[src/rtl/fp_cmp_pkg.sv]
// Shared types for the FP compare issue/response shell.
//   fp_cmp_op_t   : requested comparison (EQ or NE)
//   fp_cmp_resp_t : buffered response {tag, result}
package fp_cmp_pkg;

    // Must match the TAG_W parameter of fp_cmp_issue_ctrl; the top checks this.
    localparam int FP_CMP_TAG_W = 5;

    typedef enum logic {
        CMP_EQ = 1'b0,
        CMP_NE = 1'b1
    } fp_cmp_op_t;

    typedef struct packed {
        logic [FP_CMP_TAG_W-1:0] tag;
        logic                    result;
    } fp_cmp_resp_t;

endpackage

[src/rtl/fp_cmp_resp_fifo.sv]
// Response FIFO of fp_cmp_resp_t entries.
//   clock, reset : clock, asynchronous active-low reset
//   push, din    : write an entry (caller guarantees space via credits)
//   pop          : consume the head (ignored when empty)
//   dout, valid  : head entry and its valid flag (no bypass from din)
//   count        : current occupancy
// Pointers wrap explicitly at DEPTH-1 so DEPTH need not be a power of two.
module fp_cmp_resp_fifo
    import fp_cmp_pkg::*;
#(
    parameter int DEPTH = 4
) (
    input  logic                         clock,
    input  logic                         reset,
    input  logic                         push,
    input  fp_cmp_resp_t                 din,
    input  logic                         pop,
    output fp_cmp_resp_t                 dout,
    output logic                         valid,
    output logic [$clog2(DEPTH+1)-1:0]   count
);

    localparam int PTR_W = (DEPTH > 1) ? $clog2(DEPTH) : 1;
    localparam int CNT_W = $clog2(DEPTH + 1);

    fp_cmp_resp_t     mem [DEPTH];
    logic [PTR_W-1:0] wptr;
    logic [PTR_W-1:0] rptr;
    logic [CNT_W-1:0] cnt;
    logic             pop_ok;

    function automatic logic [PTR_W-1:0] ptr_inc(input logic [PTR_W-1:0] p);
        return (p == PTR_W'(DEPTH - 1)) ? '0 : p + 1'b1;
    endfunction

    assign pop_ok = pop & (cnt != '0);

    // Push while full is only legal together with a pop; the slot being
    // written is the one being freed, so no special case is needed.
    always_ff @(posedge clock or negedge reset) begin
        if (!reset) begin
            for (int i = 0; i < DEPTH; i++) mem[i] <= '0;
            wptr <= '0;
            rptr <= '0;
            cnt  <= '0;
        end else begin
            if (push) begin
                mem[wptr] <= din;
                wptr      <= ptr_inc(wptr);
            end
            if (pop_ok) rptr <= ptr_inc(rptr);
            unique case ({push, pop_ok})
                2'b10:   cnt <= cnt + 1'b1;
                2'b01:   cnt <= cnt - 1'b1;
                default: cnt <= cnt;
            endcase
        end
    end

    assign dout  = mem[rptr];
    assign valid = (cnt != '0);
    assign count = cnt;

endmodule

[src/rtl/fp_cmp_issue_ctrl.sv]
// Issue/response shell around the fixed-latency FP equality comparator.
//   clock, reset            : clock, asynchronous active-low reset
//   req_valid/req_ready     : request handshake; req_ready is registered
//   req_op, req_tag         : EQ/NE select and tag returned with the result
//   req_a, req_b            : IEEE-754 single operands
//   cmp_a, cmp_b            : registered operands to the comparator
//   cmp_q                   : comparator equal flag, LATENCY cycles after cmp_a/cmp_b
//   resp_valid/resp_ready   : response handshake from the FIFO head
//   resp_tag, resp_result   : head tag and cmp_q ^ op
// A credit counter reserves a FIFO slot at accept time, so the non-stallable
// comparator output always has somewhere to land.
module fp_cmp_issue_ctrl
    import fp_cmp_pkg::*;
#(
    parameter int LATENCY = 1,
    parameter int TAG_W   = FP_CMP_TAG_W,
    parameter int DEPTH   = 4
) (
    input  logic              clock,
    input  logic              reset,
    input  logic              req_valid,
    output logic              req_ready,
    input  logic              req_op,
    input  logic [TAG_W-1:0]  req_tag,
    input  logic [31:0]       req_a,
    input  logic [31:0]       req_b,
    output logic [31:0]       cmp_a,
    output logic [31:0]       cmp_b,
    input  logic              cmp_q,
    output logic              resp_valid,
    input  logic              resp_ready,
    output logic [TAG_W-1:0]  resp_tag,
    output logic              resp_result
);

    localparam int CW = $clog2(DEPTH + 1);

    if (LATENCY < 1 || DEPTH < 1) begin : g_param_err
        $error("fp_cmp_issue_ctrl: LATENCY and DEPTH must both be >= 1");
    end
    if (TAG_W != FP_CMP_TAG_W) begin : g_tag_err
        $error("fp_cmp_issue_ctrl: TAG_W must equal fp_cmp_pkg::FP_CMP_TAG_W");
    end

    logic                        accept;
    logic                        pop;
    logic [CW-1:0]               credits;
    logic [CW-1:0]               credits_nxt;

    // Stage 0 is loaded alongside cmp_a/cmp_b; stage LATENCY lines up with cmp_q.
    logic [LATENCY:0]            vld_pipe;
    logic [LATENCY:0][TAG_W-1:0] tag_pipe;
    logic [LATENCY:0]            op_pipe;

    fp_cmp_op_t                  out_op;
    fp_cmp_resp_t                push_data;
    fp_cmp_resp_t                head;
    logic [CW-1:0]               fifo_count;

    assign accept = req_valid & req_ready;
    assign pop    = resp_valid & resp_ready;

    always_comb begin
        credits_nxt = credits;
        unique case ({accept, pop})
            2'b10:   credits_nxt = credits - 1'b1;
            2'b01:   credits_nxt = credits + 1'b1;
            default: credits_nxt = credits;
        endcase
    end

    // req_ready is a flop of (credits_nxt != 0): no combinational path from resp_ready.
    always_ff @(posedge clock or negedge reset) begin
        if (!reset) begin
            credits   <= CW'(DEPTH);
            req_ready <= 1'b1;
        end else begin
            credits   <= credits_nxt;
            req_ready <= (credits_nxt != '0);
        end
    end

    always_ff @(posedge clock or negedge reset) begin
        if (!reset) begin
            cmp_a <= '0;
            cmp_b <= '0;
        end else if (accept) begin
            cmp_a <= req_a;
            cmp_b <= req_b;
        end
    end

    always_ff @(posedge clock or negedge reset) begin
        if (!reset) begin
            vld_pipe <= '0;
            tag_pipe <= '0;
            op_pipe  <= '0;
        end else begin
            vld_pipe <= {vld_pipe[LATENCY-1:0], accept};
            tag_pipe <= {tag_pipe[LATENCY-1:0], req_tag};
            op_pipe  <= {op_pipe[LATENCY-1:0], req_op};
        end
    end

    // cmp_q is only meaningful when the aligned stage is valid; stale q after
    // reset is ignored because the valids are cleared.
    assign out_op           = fp_cmp_op_t'(op_pipe[LATENCY]);
    assign push_data.tag    = tag_pipe[LATENCY];
    assign push_data.result = cmp_q ^ (out_op == CMP_NE);

    fp_cmp_resp_fifo #(
        .DEPTH (DEPTH)
    ) u_fifo (
        .clock (clock),
        .reset (reset),
        .push  (vld_pipe[LATENCY]),
        .din   (push_data),
        .pop   (pop),
        .dout  (head),
        .valid (resp_valid),
        .count (fifo_count)
    );

    assign resp_tag    = head.tag;
    assign resp_result = head.result;

`ifndef SYNTHESIS
    int inflight;

    always_comb begin
        inflight = 0;
        for (int i = 0; i <= LATENCY; i++) inflight += int'(vld_pipe[i]);
    end

    // Every accepted request owns exactly one credit until it is popped.
    always_ff @(posedge clock) begin
        if (reset) begin
            assert (int'(credits) + inflight + int'(fifo_count) == DEPTH)
            else $error("fp_cmp_issue_ctrl: credit invariant broken (credits=%0d inflight=%0d count=%0d)",
                        credits, inflight, fifo_count);
        end
    end
`endif

endmodule

[config.mk]
export PLATFORM = ihp-sg13g2
export DESIGN_NAME = fp_cmp_issue_ctrl
export DESIGN_NICKNAME = d
export VERILOG_FILES = /design/src/rtl/fp_cmp_pkg.sv /design/src/rtl/fp_cmp_resp_fifo.sv /design/src/rtl/fp_cmp_issue_ctrl.sv
export SDC_FILE = /design/constraint.sdc
export NUM_CORES = 1
export LEC_CHECK = 0
export BUFFER_PORTS_ARGS = -buffer_cell sg13g2_buf_1
export CAP_MARGIN = 20
export CORE_ASPECT_RATIO = 1.2
export CORE_MARGIN = 25
export CORE_UTILIZATION = 55
export DETAILED_ROUTE_END_ITERATION = 8
export GPL_TIMING_DRIVEN = 0
export PLACE_DENSITY = 0.89
export SYNTH_ARGS = -nofsm -noshare
export SYNTH_HDL_FRONTEND = slang
export SYNTH_SLANG_ARGS = --single-unit
[constraint.sdc]
create_clock -name clock -period 2.1 [get_ports clock]
set_input_delay 0.105 -clock clock [delete_from_list [all_inputs] [get_ports clock]]
set_output_delay 0.105 -clock clock [all_outputs]
set_load 0.02 [all_outputs]
==> results.cfg, run 1 <==
[outcome]
status = finished, violations left
violations = max-fanout violations

[finish]
syn_to_final_growth_pct = 41.5
final_core_util = 0.812
seqCellArea_sq_um = 5540
multi_input_area_sq_um = 2340
nNetsFinal = 640
diodes = 0
stdcell_area_sq_um = 11500
fin_cells = 578
fill_cells = 416
drive_gt1_frac = 0.114

[power_and_ir_drop]
powerDensity_nw_per_um2 = 719
ir_drop_mv = 10.5
power_mw = 8.29
leakage_nw = 292

[place]
place_area_sq_um = 9410
numPlacedInstances = 442
hpwl_microns = 12600
gp_congestion = 0.586
place_ws_ps = 666
numPortBuffers = 146

[global_routing]
grt_usage = 0.0999
antenna_found_initial = 0
first_global_vias = 3800
overflow = 0
grt_pass1_wl_microns = 31600
grt_max_degree = 17

[min_path]
hp-class = in -> reg

[sta]
tightestPinTransition_ps = 315
tns_ps = 0
finalClockSkew_ps = 15.7
finalSetupViolations = 0
max_freq_ghz = 0.673
drv_fanout = 1
setup_ws_ps = 614
whs_ps = 12.7
rsz0062_at_grt = false
slew_headroom = 0.874
finalHoldViolations = 0
finalCriticalPeriod_ps = 1490
drv_slew = 0
finalCritPeriodShare = 0.708

[clock_tree]
clock_sinks = 113
cts_tree = built
clk_latency_ps = 430
cts_buffers = 49
clk_path_buf_depth = 3
path_clk_slew_ps = 40
cts-htree-levels = 5
postCtsSetupRepairBufs = 0
root_buffer = buf_4
cts_resized = 0
holdBufCountCts = 72

[detailed_routing]
vias = 3496
avgRoutedWirePerCell_microns = 37.0
wl_microns = 21400
detail-route-antenna-nets = 0
metal2_length_microns = 11900
drt_pass1_iterations = 4
route.metal3.wl_microns = 8200
drc_errors = 0
drt_iter0_markers = 213
top_layer = Metal4
vias_per_cell = 6.05
wl_metal4_microns = 1320

[floorplan]
core_area_sq_um = 14200
die_area_sq_um = 29500
rows = 34
start_util = 0.574
fp.dieH_microns = 183
taps = 0
fp.dieW_microns = 161
num_io_pins = 147

[setup_path]
cp.required_ps = 2400
crit_path_end_kind = flop
path_max_fanout = 8
endpoint = cmp_a[7]$_DFFE_PN0P_
rrSetupSlack_ps = 610
rr_worst_depth = 7
arrival_ps = 1790
r2r-start = req_ready$_DFF_PN1_
reg2reg_to = cmp_a[7]$_DFFE_PN0P_
crit_start = req_ready$_DFF_PN1_
critPathKind = reg -> reg
crit_path_start_kind = flop

[synthesis]
ys_ff_latch = 113
syn_inst = 268
yosys.cell_types.count = 27
syn-cell-area_sq_um = 8140
synth_nets = 343
ys_seq_area_frac = 0.680
syn_avg_cell_area_sq_um = 30.4
ys_warn_count = 1

[flow_run]
max_cap_viol_count = 0
synthesized netlist by cell type:
library cell | instances | area share
mux2_2 | 1 | 0.0025
nand3_1 | 3 | 0.0033
o21ai_1 | 2 | 0.0022
and4_1 | 1 | 0.0018
xnor2_1 | 7 | 0.012
buf_8 | 6 | 0.017
xor2_1 | 5 | 0.0089
nor2_1 | 1 | 0.00089
or2_2 | 1 | 0.0013
nor2b_1 | 1 | 0.0011
buf_16 | 1 | 0.0056
a21oi_1 | 2 | 0.0022
nand4_1 | 2 | 0.0027
nor3_1 | 1 | 0.0011
nand2b_1 | 2 | 0.0022
buf_1 | 3 | 0.0027
nand2b_2 | 1 | 0.0018
nor3_2 | 2 | 0.0040
nand3b_1 | 3 | 0.0047
nand2_1 | 4 | 0.0036
mux4_1 | 6 | 0.028
inv_4 | 1 | 0.0013
dfrbpq_1 | 113 | 0.68
inv_1 | 5 | 0.0033
buf_2 | 3 | 0.0033
nor2_2 | 1 | 0.0013
mux2_1 | 90 | 0.20
cell usage in the layout (no fill, tap or decap), types with 3 or more instances in the layout:
cell type	count
buf_1	177
buf_2	3
buf_4	33
buf_8	22
dfrbpq_1	113
dlygate4sd3_1	72
inv_1	20
mux2_1	90
mux4_1	6
nand2_1	4
nand3_1	3
nand3b_1	3
xnor2_1	7
xor2_1	5
logic make-up after synthesis:
family / synth area share
flops: 0.680
mux: 0.231
simple gates: 0.0299
buf+inv: 0.0336
xor+xnor: 0.0214
compound gates: 0.00446
how the worst min path moves through the flow:
stage                     cells past startpoint  slack, ps             startpoint                        end
final                                         3         10                  cmp_q  u_fifo.mem[6]$_DFFE_PN0P_
after global routing                          3          7                  cmp_q  u_fifo.mem[6]$_DFFE_PN0P_
after CTS                                     3          4                  cmp_q  u_fifo.mem[6]$_DFFE_PN0P_
after detailed placement                      0        180  tag_pipe[2]$_DFF_PN0_     push_data[3]$_DFF_PN0_
after global placement                        0        180  vld_pipe[0]$_DFF_PN0_      vld_pipe[1]$_DFF_PN0_
after floorplan                               0        140                 req_op       op_pipe[0]$_DFF_PN0_
power breakdown:
group | internal [mW] | switching [mW]
clock network | 1.15 | 0.709
logic | 1.09 | 1.03
registers | 3.96 | 0.342
critical path, cell delays in order (launching register included):
cell and delay [ps]:
dfrbpq_1 190, nand2b_2 170, inv_4 80, buf_16 80
buf_1 250, buf_8 160, buf_1 220, mux2_1 220
metal layers:
layer   global-route usage  up-vias
Metal3               0.133      133
Metal1                   -     1659
Metal2               0.277     1704
Metal4             0.00795        0
Metal5                   0        -
registers in the layout, indices dropped and copies added, names as in the netlist, 2 cells and up:
signal        cells
u_fifo.mem       24
cmp_a            32
push_data         5
op_pipe           2
tag_pipe          5
credits           3
u_fifo.count      3
u_fifo.rptr       2
u_fifo.wptr       2
vld_pipe          2
cmp_b            32
area by class of cell:
type / instances / share of cell area
flip-flops and latches: 113 / 0.480
repair buffers: 246 / 0.212
multi-input cells: 136 / 0.203
clock buffers: 49 / 0.0743
plain buffers: 13 / 0.0205
clock inverters: 15 / 0.00709
inverters: 6 / 0.00331
Power figures use the tool's default switching activity.
==> run 2, diff against run 1 <==
--- a/config.mk
+++ b/config.mk
@@ -5,14 +5,15 @@
 export SDC_FILE = /design/constraint.sdc
 export NUM_CORES = 1
 export LEC_CHECK = 0
+export ABC_AREA = 1
 export BUFFER_PORTS_ARGS = -buffer_cell sg13g2_buf_1
 export CAP_MARGIN = 20
 export CORE_ASPECT_RATIO = 1.2
 export CORE_MARGIN = 25
-export CORE_UTILIZATION = 55
+export CORE_UTILIZATION = 46
 export DETAILED_ROUTE_END_ITERATION = 8
 export GPL_TIMING_DRIVEN = 0
-export PLACE_DENSITY = 0.89
+export PLACE_DENSITY = 0.8
 export SYNTH_ARGS = -nofsm -noshare
 export SYNTH_HDL_FRONTEND = slang
 export SYNTH_SLANG_ARGS = --single-unit
==> constraint.sdc (replaced) <==
create_clock -name clock -period 1.2 [get_ports clock]
set_input_delay 0.06 -clock clock [delete_from_list [all_inputs] [get_ports clock]]
set_output_delay 0.06 -clock clock [all_outputs]
set_load 0.02 [all_outputs]
==> run 2 against run 1 <==
Count of clock-buffer cells in the layout did not move. Synthesized cell count up 23%. Sequential cell count did not move. Synthesized area fell by 1.6%. Combinational power increased by 55%. The run still ends with max-fanout violations unresolved. Wire length decreased by 2.4%. Global-route usage shrank 1.4 points. Non-clock buffer count is 4 higher. Hold slack improved by 30 ps.
==> results.cfg, run 2 <==
[detailed_routing]
drc_errors = 0
drt_iter0_markers = 231
detail-route-antenna-nets = 0
vias = 3711
vias_per_cell = 5.76
avgRoutedWirePerCell_microns = 32.4
drt_pass1_iterations = 4
wl_microns = 20900

[power_and_ir_drop]
p_comb_frac = 0.206
p_int_mw = 12.2
ir_drop_mv = 21.2
sw_frac_of_total = 0.238
p_sw_mw = 3.80
seqPwrFrac = 0.448
leakage_nw = 424
powerDensity_nw_per_um2 = 1310
power_mw = 16.0
p_clk_frac = 0.346

[floorplan]
start_util = 0.478
taps = 0
num_io_pins = 147
rows = 37
core_area_sq_um = 16800
fp.dieH_microns = 195
fp.dieW_microns = 171
die_area_sq_um = 33200

[min_path]
hp-class = in -> reg
min_to = u_fifo.mem[18]$_DFFE_PN0P_
holdPathStages = 3
worstHoldStart = cmp_q

[clock_tree]
clk_latency_ps = 360
clk_path_buf_depth = 3
cts_tree = built
root_buffer = buf_8
cts_buffers = 49
cts-htree-levels = 5
postCtsSetupRepairBufs = 0
path_clk_slew_ps = 20
clock_sinks = 113

[synthesis]
synth.area.top_cells = dfrbpq_1 (69%), mux2_1 (15%), a21oi_1 (3.6%)
synth_simple_gate_area_frac = 0.0679
ys_seq_area_frac = 0.690
synth_top_area_share = 0.690
ys_warn_count = 1
syn_avg_cell_area_sq_um = 24.3
synthFlopType = dfrbpq_1
synth_comb_area_leader = multiplexers
syn-cell-area_sq_um = 8020
synth_common_cells = dfrbpq_1 (113), mux2_1 (68), a21oi_1 (32)
ys_ff_latch = 113
synth.largest_area_cell = dfrbpq_1
synth_compound_area_frac = 0.0477
yosys.cell_types.count = 19
synth_nets = 405
syn_inst = 330
synth.area.mux_share = 0.154
synth_xor_area_frac = 0.0145
yosysMostFrequentCell = dfrbpq_1

[sta]
max_freq_ghz = 0.882
slew_headroom = 0.903
drv_slew = 0
finalCriticalPeriod_ps = 1130
tightestPinTransition_ps = 242
finalCritPeriodShare = 0.945
drv_fanout = 1
rsz0062_at_grt = false
finalSetupViolations = 0
finalHoldViolations = 0
finalClockSkew_ps = 6.85

[finish]
final_core_util = 0.724
layout_common_cells = buf_1 (171), dfrbpq_1 (111), dlygate4sd3_1 (72)
diodes = 0
fin_cells = 644
syn_to_final_growth_pct = 51.5
drive_gt1_frac = 0.120
layout_commonest_cell = buf_1
fill_cells = 623
reg.largest.list = cmp_a x32, cmp_b x32, u_fifo.mem x24
nNetsFinal = 706

[place]
gp_congestion = 0.608
numPortBuffers = 146
numPlacedInstances = 509
hpwl_microns = 13500

[setup_path]
path_max_fanout = 8
arrival_ps = 1370
crit_path_end_kind = flop
rr_worst_depth = 7
reg2reg_to = cmp_b[9]$_DFFE_PN0P_
crit_start = req_ready$_DFF_PN1_
critPathKind = reg -> reg
crit_path_start_kind = flop
rrSetupSlack_ps = 70
r2r-start = req_ready$_DFF_PN1_
cp.required_ps = 1440

[flow_run]
max_cap_viol_count = 0

[global_routing]
overflow = 0
grt_pass1_wl_microns = 30900
antenna_found_initial = 0
grt_max_degree = 17
first_global_vias = 3989
grt_usage = 0.0856

[outcome]
status = finished, violations left
violations = max-fanout violations
-- run 2: layout make-up --
type,count,area (sq um),area share
Clock inverter,15,81.6,0.00672
Clock buffer,49,1500,0.124
Buffer,12,116,0.00956
Timing Repair Buffer,251,2530,0.208
Sequential cell,113,5540,0.456
Inverter,18,102,0.00836
Multi-Input combinational cell,186,2280,0.187
-- run 2: worst max path at each step --
stage                                 end  slack, ps  cells past startpoint
detailed placement  cmp_b[11]$_DFFE_PN0P_       -100                      7
finish               cmp_b[9]$_DFFE_PN0P_         70                      7
floorplan             req_ready$_DFF_PN1_        280                      9
global placement    cmp_b[29]$_DFFE_PN0P_      -1630                      1
CTS                  cmp_b[9]$_DFFE_PN0P_         10                      7
global route        cmp_b[28]$_DFFE_PN0P_          3                      7
-- run 2: timing repair --
item | CTS | global route
hold buffers | 72 | 0
setup endpoints to repair | 37 | 21
resized for setup | 15 | 8
endpoints found under the hold margin | 72 | 0
-- run 2: power by group through the flow --
stage                     Clock, mW  Sequential, mW  Combinational, mW
after CTS                      5.55            7.12               3.18
after global placement            0            7.13               2.78
after global routing           5.78            7.24               3.57
after detailed placement          0            7.12               2.98
final                          5.51            7.15               3.29
after floorplan                   0            7.34               1.63
-- run 2: worst max-delay path, stage by stage, from the launching register on --
cell and delay (ps):
dfrbpq_1 170, inv_1 40, nand2_2 60, buf_2 100
buf_2 150, buf_2 140, buf_2 160, mux2_1 190
-- run 2: cells by family (layout without fill, tap and decap cells) --
group	count (synthesis)	after routing
xor+xnor	8	8
compound gates	41	41
buf+inv	31	345
flops	113	113
mux	68	68
simple gates	69	69
-- run 2: per-stage QoR --
stage | hold WS [ps] | setup TNS, ps | worst slack (ps) | cell area (sq um)
after floorplan | 92.2 | 0 | 283 | 8020
after global placement | 146 | -180100 | -1630 | 9080
after detailed placement | 146 | -2840 | -103 | 9320
after CTS | 22.5 | 0 | 14.2 | 12100
after global routing | 47.7 | 0 | 3.38 | 12200
final | 42.3 | 0 | 65.8 | 12200
-- run 2: metal layers --
metal / track usage / vias up / wire (microns)
Metal4: 0.00396 / 12 / 545
Metal1: - / 1844 / -
Metal5: 0 / - / 11
Metal2: 0.216 / 1760 / 11400
Metal3: 0.131 / 95 / 8880
==> run 3, diff against run 2 <==
--- a/config.mk
+++ b/config.mk
@@ -8,9 +8,12 @@
 export ABC_AREA = 1
 export BUFFER_PORTS_ARGS = -buffer_cell sg13g2_buf_1
 export CAP_MARGIN = 20
+export CELL_PAD_IN_SITES_DETAIL_PLACEMENT = 1
+export CELL_PAD_IN_SITES_GLOBAL_PLACEMENT = 2
 export CORE_ASPECT_RATIO = 1.2
 export CORE_MARGIN = 25
-export CORE_UTILIZATION = 46
+export CORE_UTILIZATION = 32
+export CTS_CLUSTER_SIZE = 6
 export DETAILED_ROUTE_END_ITERATION = 8
 export GPL_TIMING_DRIVEN = 0
 export PLACE_DENSITY = 0.8
==> run 3 against run 2 <==
The flow still finishes with violations (max-fanout violations). Global-route usage shrank 1.9 points. Sequential cell count is the same. Total power shrank 0.13%. Hold slack gained 9.4 ps. Sequential share of layout area shrank 0.075 points. Non-clock buffer count grew 1. Setup slack gained 31 ps. Critical path depth shrank 2. Register-to-register slack gained 40 ps. Critical path type is now reg -> out.
==> results.cfg, run 3 (same netlist as run 2, synthesis figures left out) <==
[outcome]
status = finished, violations left
violations = max-fanout violations

[sta]
drv_slew = 0
slew_headroom = 0.900
finalCritPeriodShare = 0.919
finalClockSkew_ps = 3.57
max_freq_ghz = 0.907
drv_fanout = 1
finalHoldViolations = 0
tightestPinTransition_ps = 250
finalSetupViolations = 0
rsz0062_at_grt = false
whs_ps = 51.7
finalCriticalPeriod_ps = 1100

[detailed_routing]
wl_metal4_microns = 371
vias_per_cell = 5.64
route.metal3.wl_microns = 9010
avgRoutedWirePerCell_microns = 33.5
metal2_length_microns = 12200
drt_iter0_markers = 137
vias = 3635
drc_errors = 0
drt_pass1_iterations = 4
detail-route-antenna-nets = 0
top_layer = Metal4
wl_microns = 21600

[floorplan]
die_area_sq_um = 43500
rows = 45
fp.dieW_microns = 195
fp.dieH_microns = 223
core_area_sq_um = 24500
taps = 0
start_util = 0.327
num_io_pins = 147

[clock_tree]
clk_latency_ps = 360
cts-htree-levels = 5
clock_sinks = 113
root_buffer = buf_8
cts_tree = built
path_clk_slew_ps = 20
cts_buffers = 49
clk_path_buf_depth = 3

[global_routing]
grt_max_degree = 17
overflow = 0
antenna_found_initial = 0
grt_usage = 0.0669
grt_pass1_wl_microns = 32500
first_global_vias = 4097

[place]
numPortBuffers = 146
gp_congestion = 0.564
hpwl_microns = 14300

[finish]
layout_commonest_cell = buf_1
drive_gt1_frac = 0.116
fill_cells = 1519
seqCellArea_sq_um = 5540
multi_input_area_sq_um = 2280
reg.largest.list = cmp_a x32, cmp_b x32, u_fifo.mem x24
layout_common_cells = buf_1 (174), dfrbpq_1 (111), dlygate4sd3_1 (72)
nNetsFinal = 707
syn_to_final_growth_pct = 51.8
diodes = 0

[setup_path]
cp.required_ps = 1140
critPathKind = reg -> out
crit_path_end_kind = output pin
path_max_fanout = 8
arrival_ps = 1040
crit_path_start_kind = flop

[flow_run]
max_cap_viol_count = 0

[min_path]
hp-class = in -> reg

[power_and_ir_drop]
power_mw = 15.9
powerDensity_nw_per_um2 = 1310
ir_drop_mv = 13.7
leakage_nw = 827
## run 3: power breakdown
group	switching, mW	internal, mW
registers	0.457	6.66
logic	1.77	1.53
clock network	1.55	3.98
total	3.77	12.2
## run 3: worst max-delay path: stages, from the launching register on
cell and delay [ps]:
dfrbpq_2 210, buf_8 90, buf_8 70, a21oi_1 60, a22oi_1 120, buf_2 140
## run 3: path summary, 6_finish.rpt
kind	start	endpoint	slack (ps)	depth (start not counted)
setup reg to reg	req_ready$_DFF_PN1_	cmp_a[20]$_DFFE_PN0P_	110	7
hold reg to reg	tag_pipe[1]$_DFF_PN0_	push_data[2]$_DFF_PN0_	190	0
min in group asynchronous	reset	cmp_b[17]$_DFFE_PN0P_	180	3
setup / recovery	u_fifo.rptr[0]$_DFFE_PN0P_	resp_tag[4]	100	5
max in group asynchronous	reset	tag_pipe[1]$_DFF_PN0_	450	5
hold / removal	cmp_q	u_fifo.mem[12]$_DFFE_PN0P_	50	3
## run 3: per-stage QoR
stage	cell area, sq um	worst slack (ps)	utilization	TNS [ps]	std cells
finish	12200	96.9	0.497	0	645
global route	12200	9.36	0.497	0	645
CTS	12100	5.98	0.495	0	645
detailed placement	9320	-127	0.380	-3320	509
global placement	9080	-1790	0.371	-197290	476
floorplan	8020	283	-	0	330
## run 3: metal layers
layer | GRT usage | vias to the layer above
Metal4 | 0 | 0
Metal1 | - | 1840
Metal2 | 0.177 | 1757
Metal3 | 0.0994 | 38
Metal5 | 0 | -
## run 3: what timing repair did
action	in CTS	in global routing
setup endpoints to repair	38	33
setup buffers	1	0
hold buffers	72	0
pin swaps	1	1
resized for setup	17	7
endpoints found under the hold margin	72	0
## run 3: final cells by class
| cell class | count | share of cell area |
|---|---|---|
| flip-flops and latches | 113 | 0.455 |
| repair buffers | 252 | 0.210 |
| multi-input cells | 186 | 0.187 |
| clock buffers | 49 | 0.124 |
| plain buffers | 12 | 0.00954 |
| inverters | 18 | 0.00835 |
| clock inverters | 15 | 0.00671 |
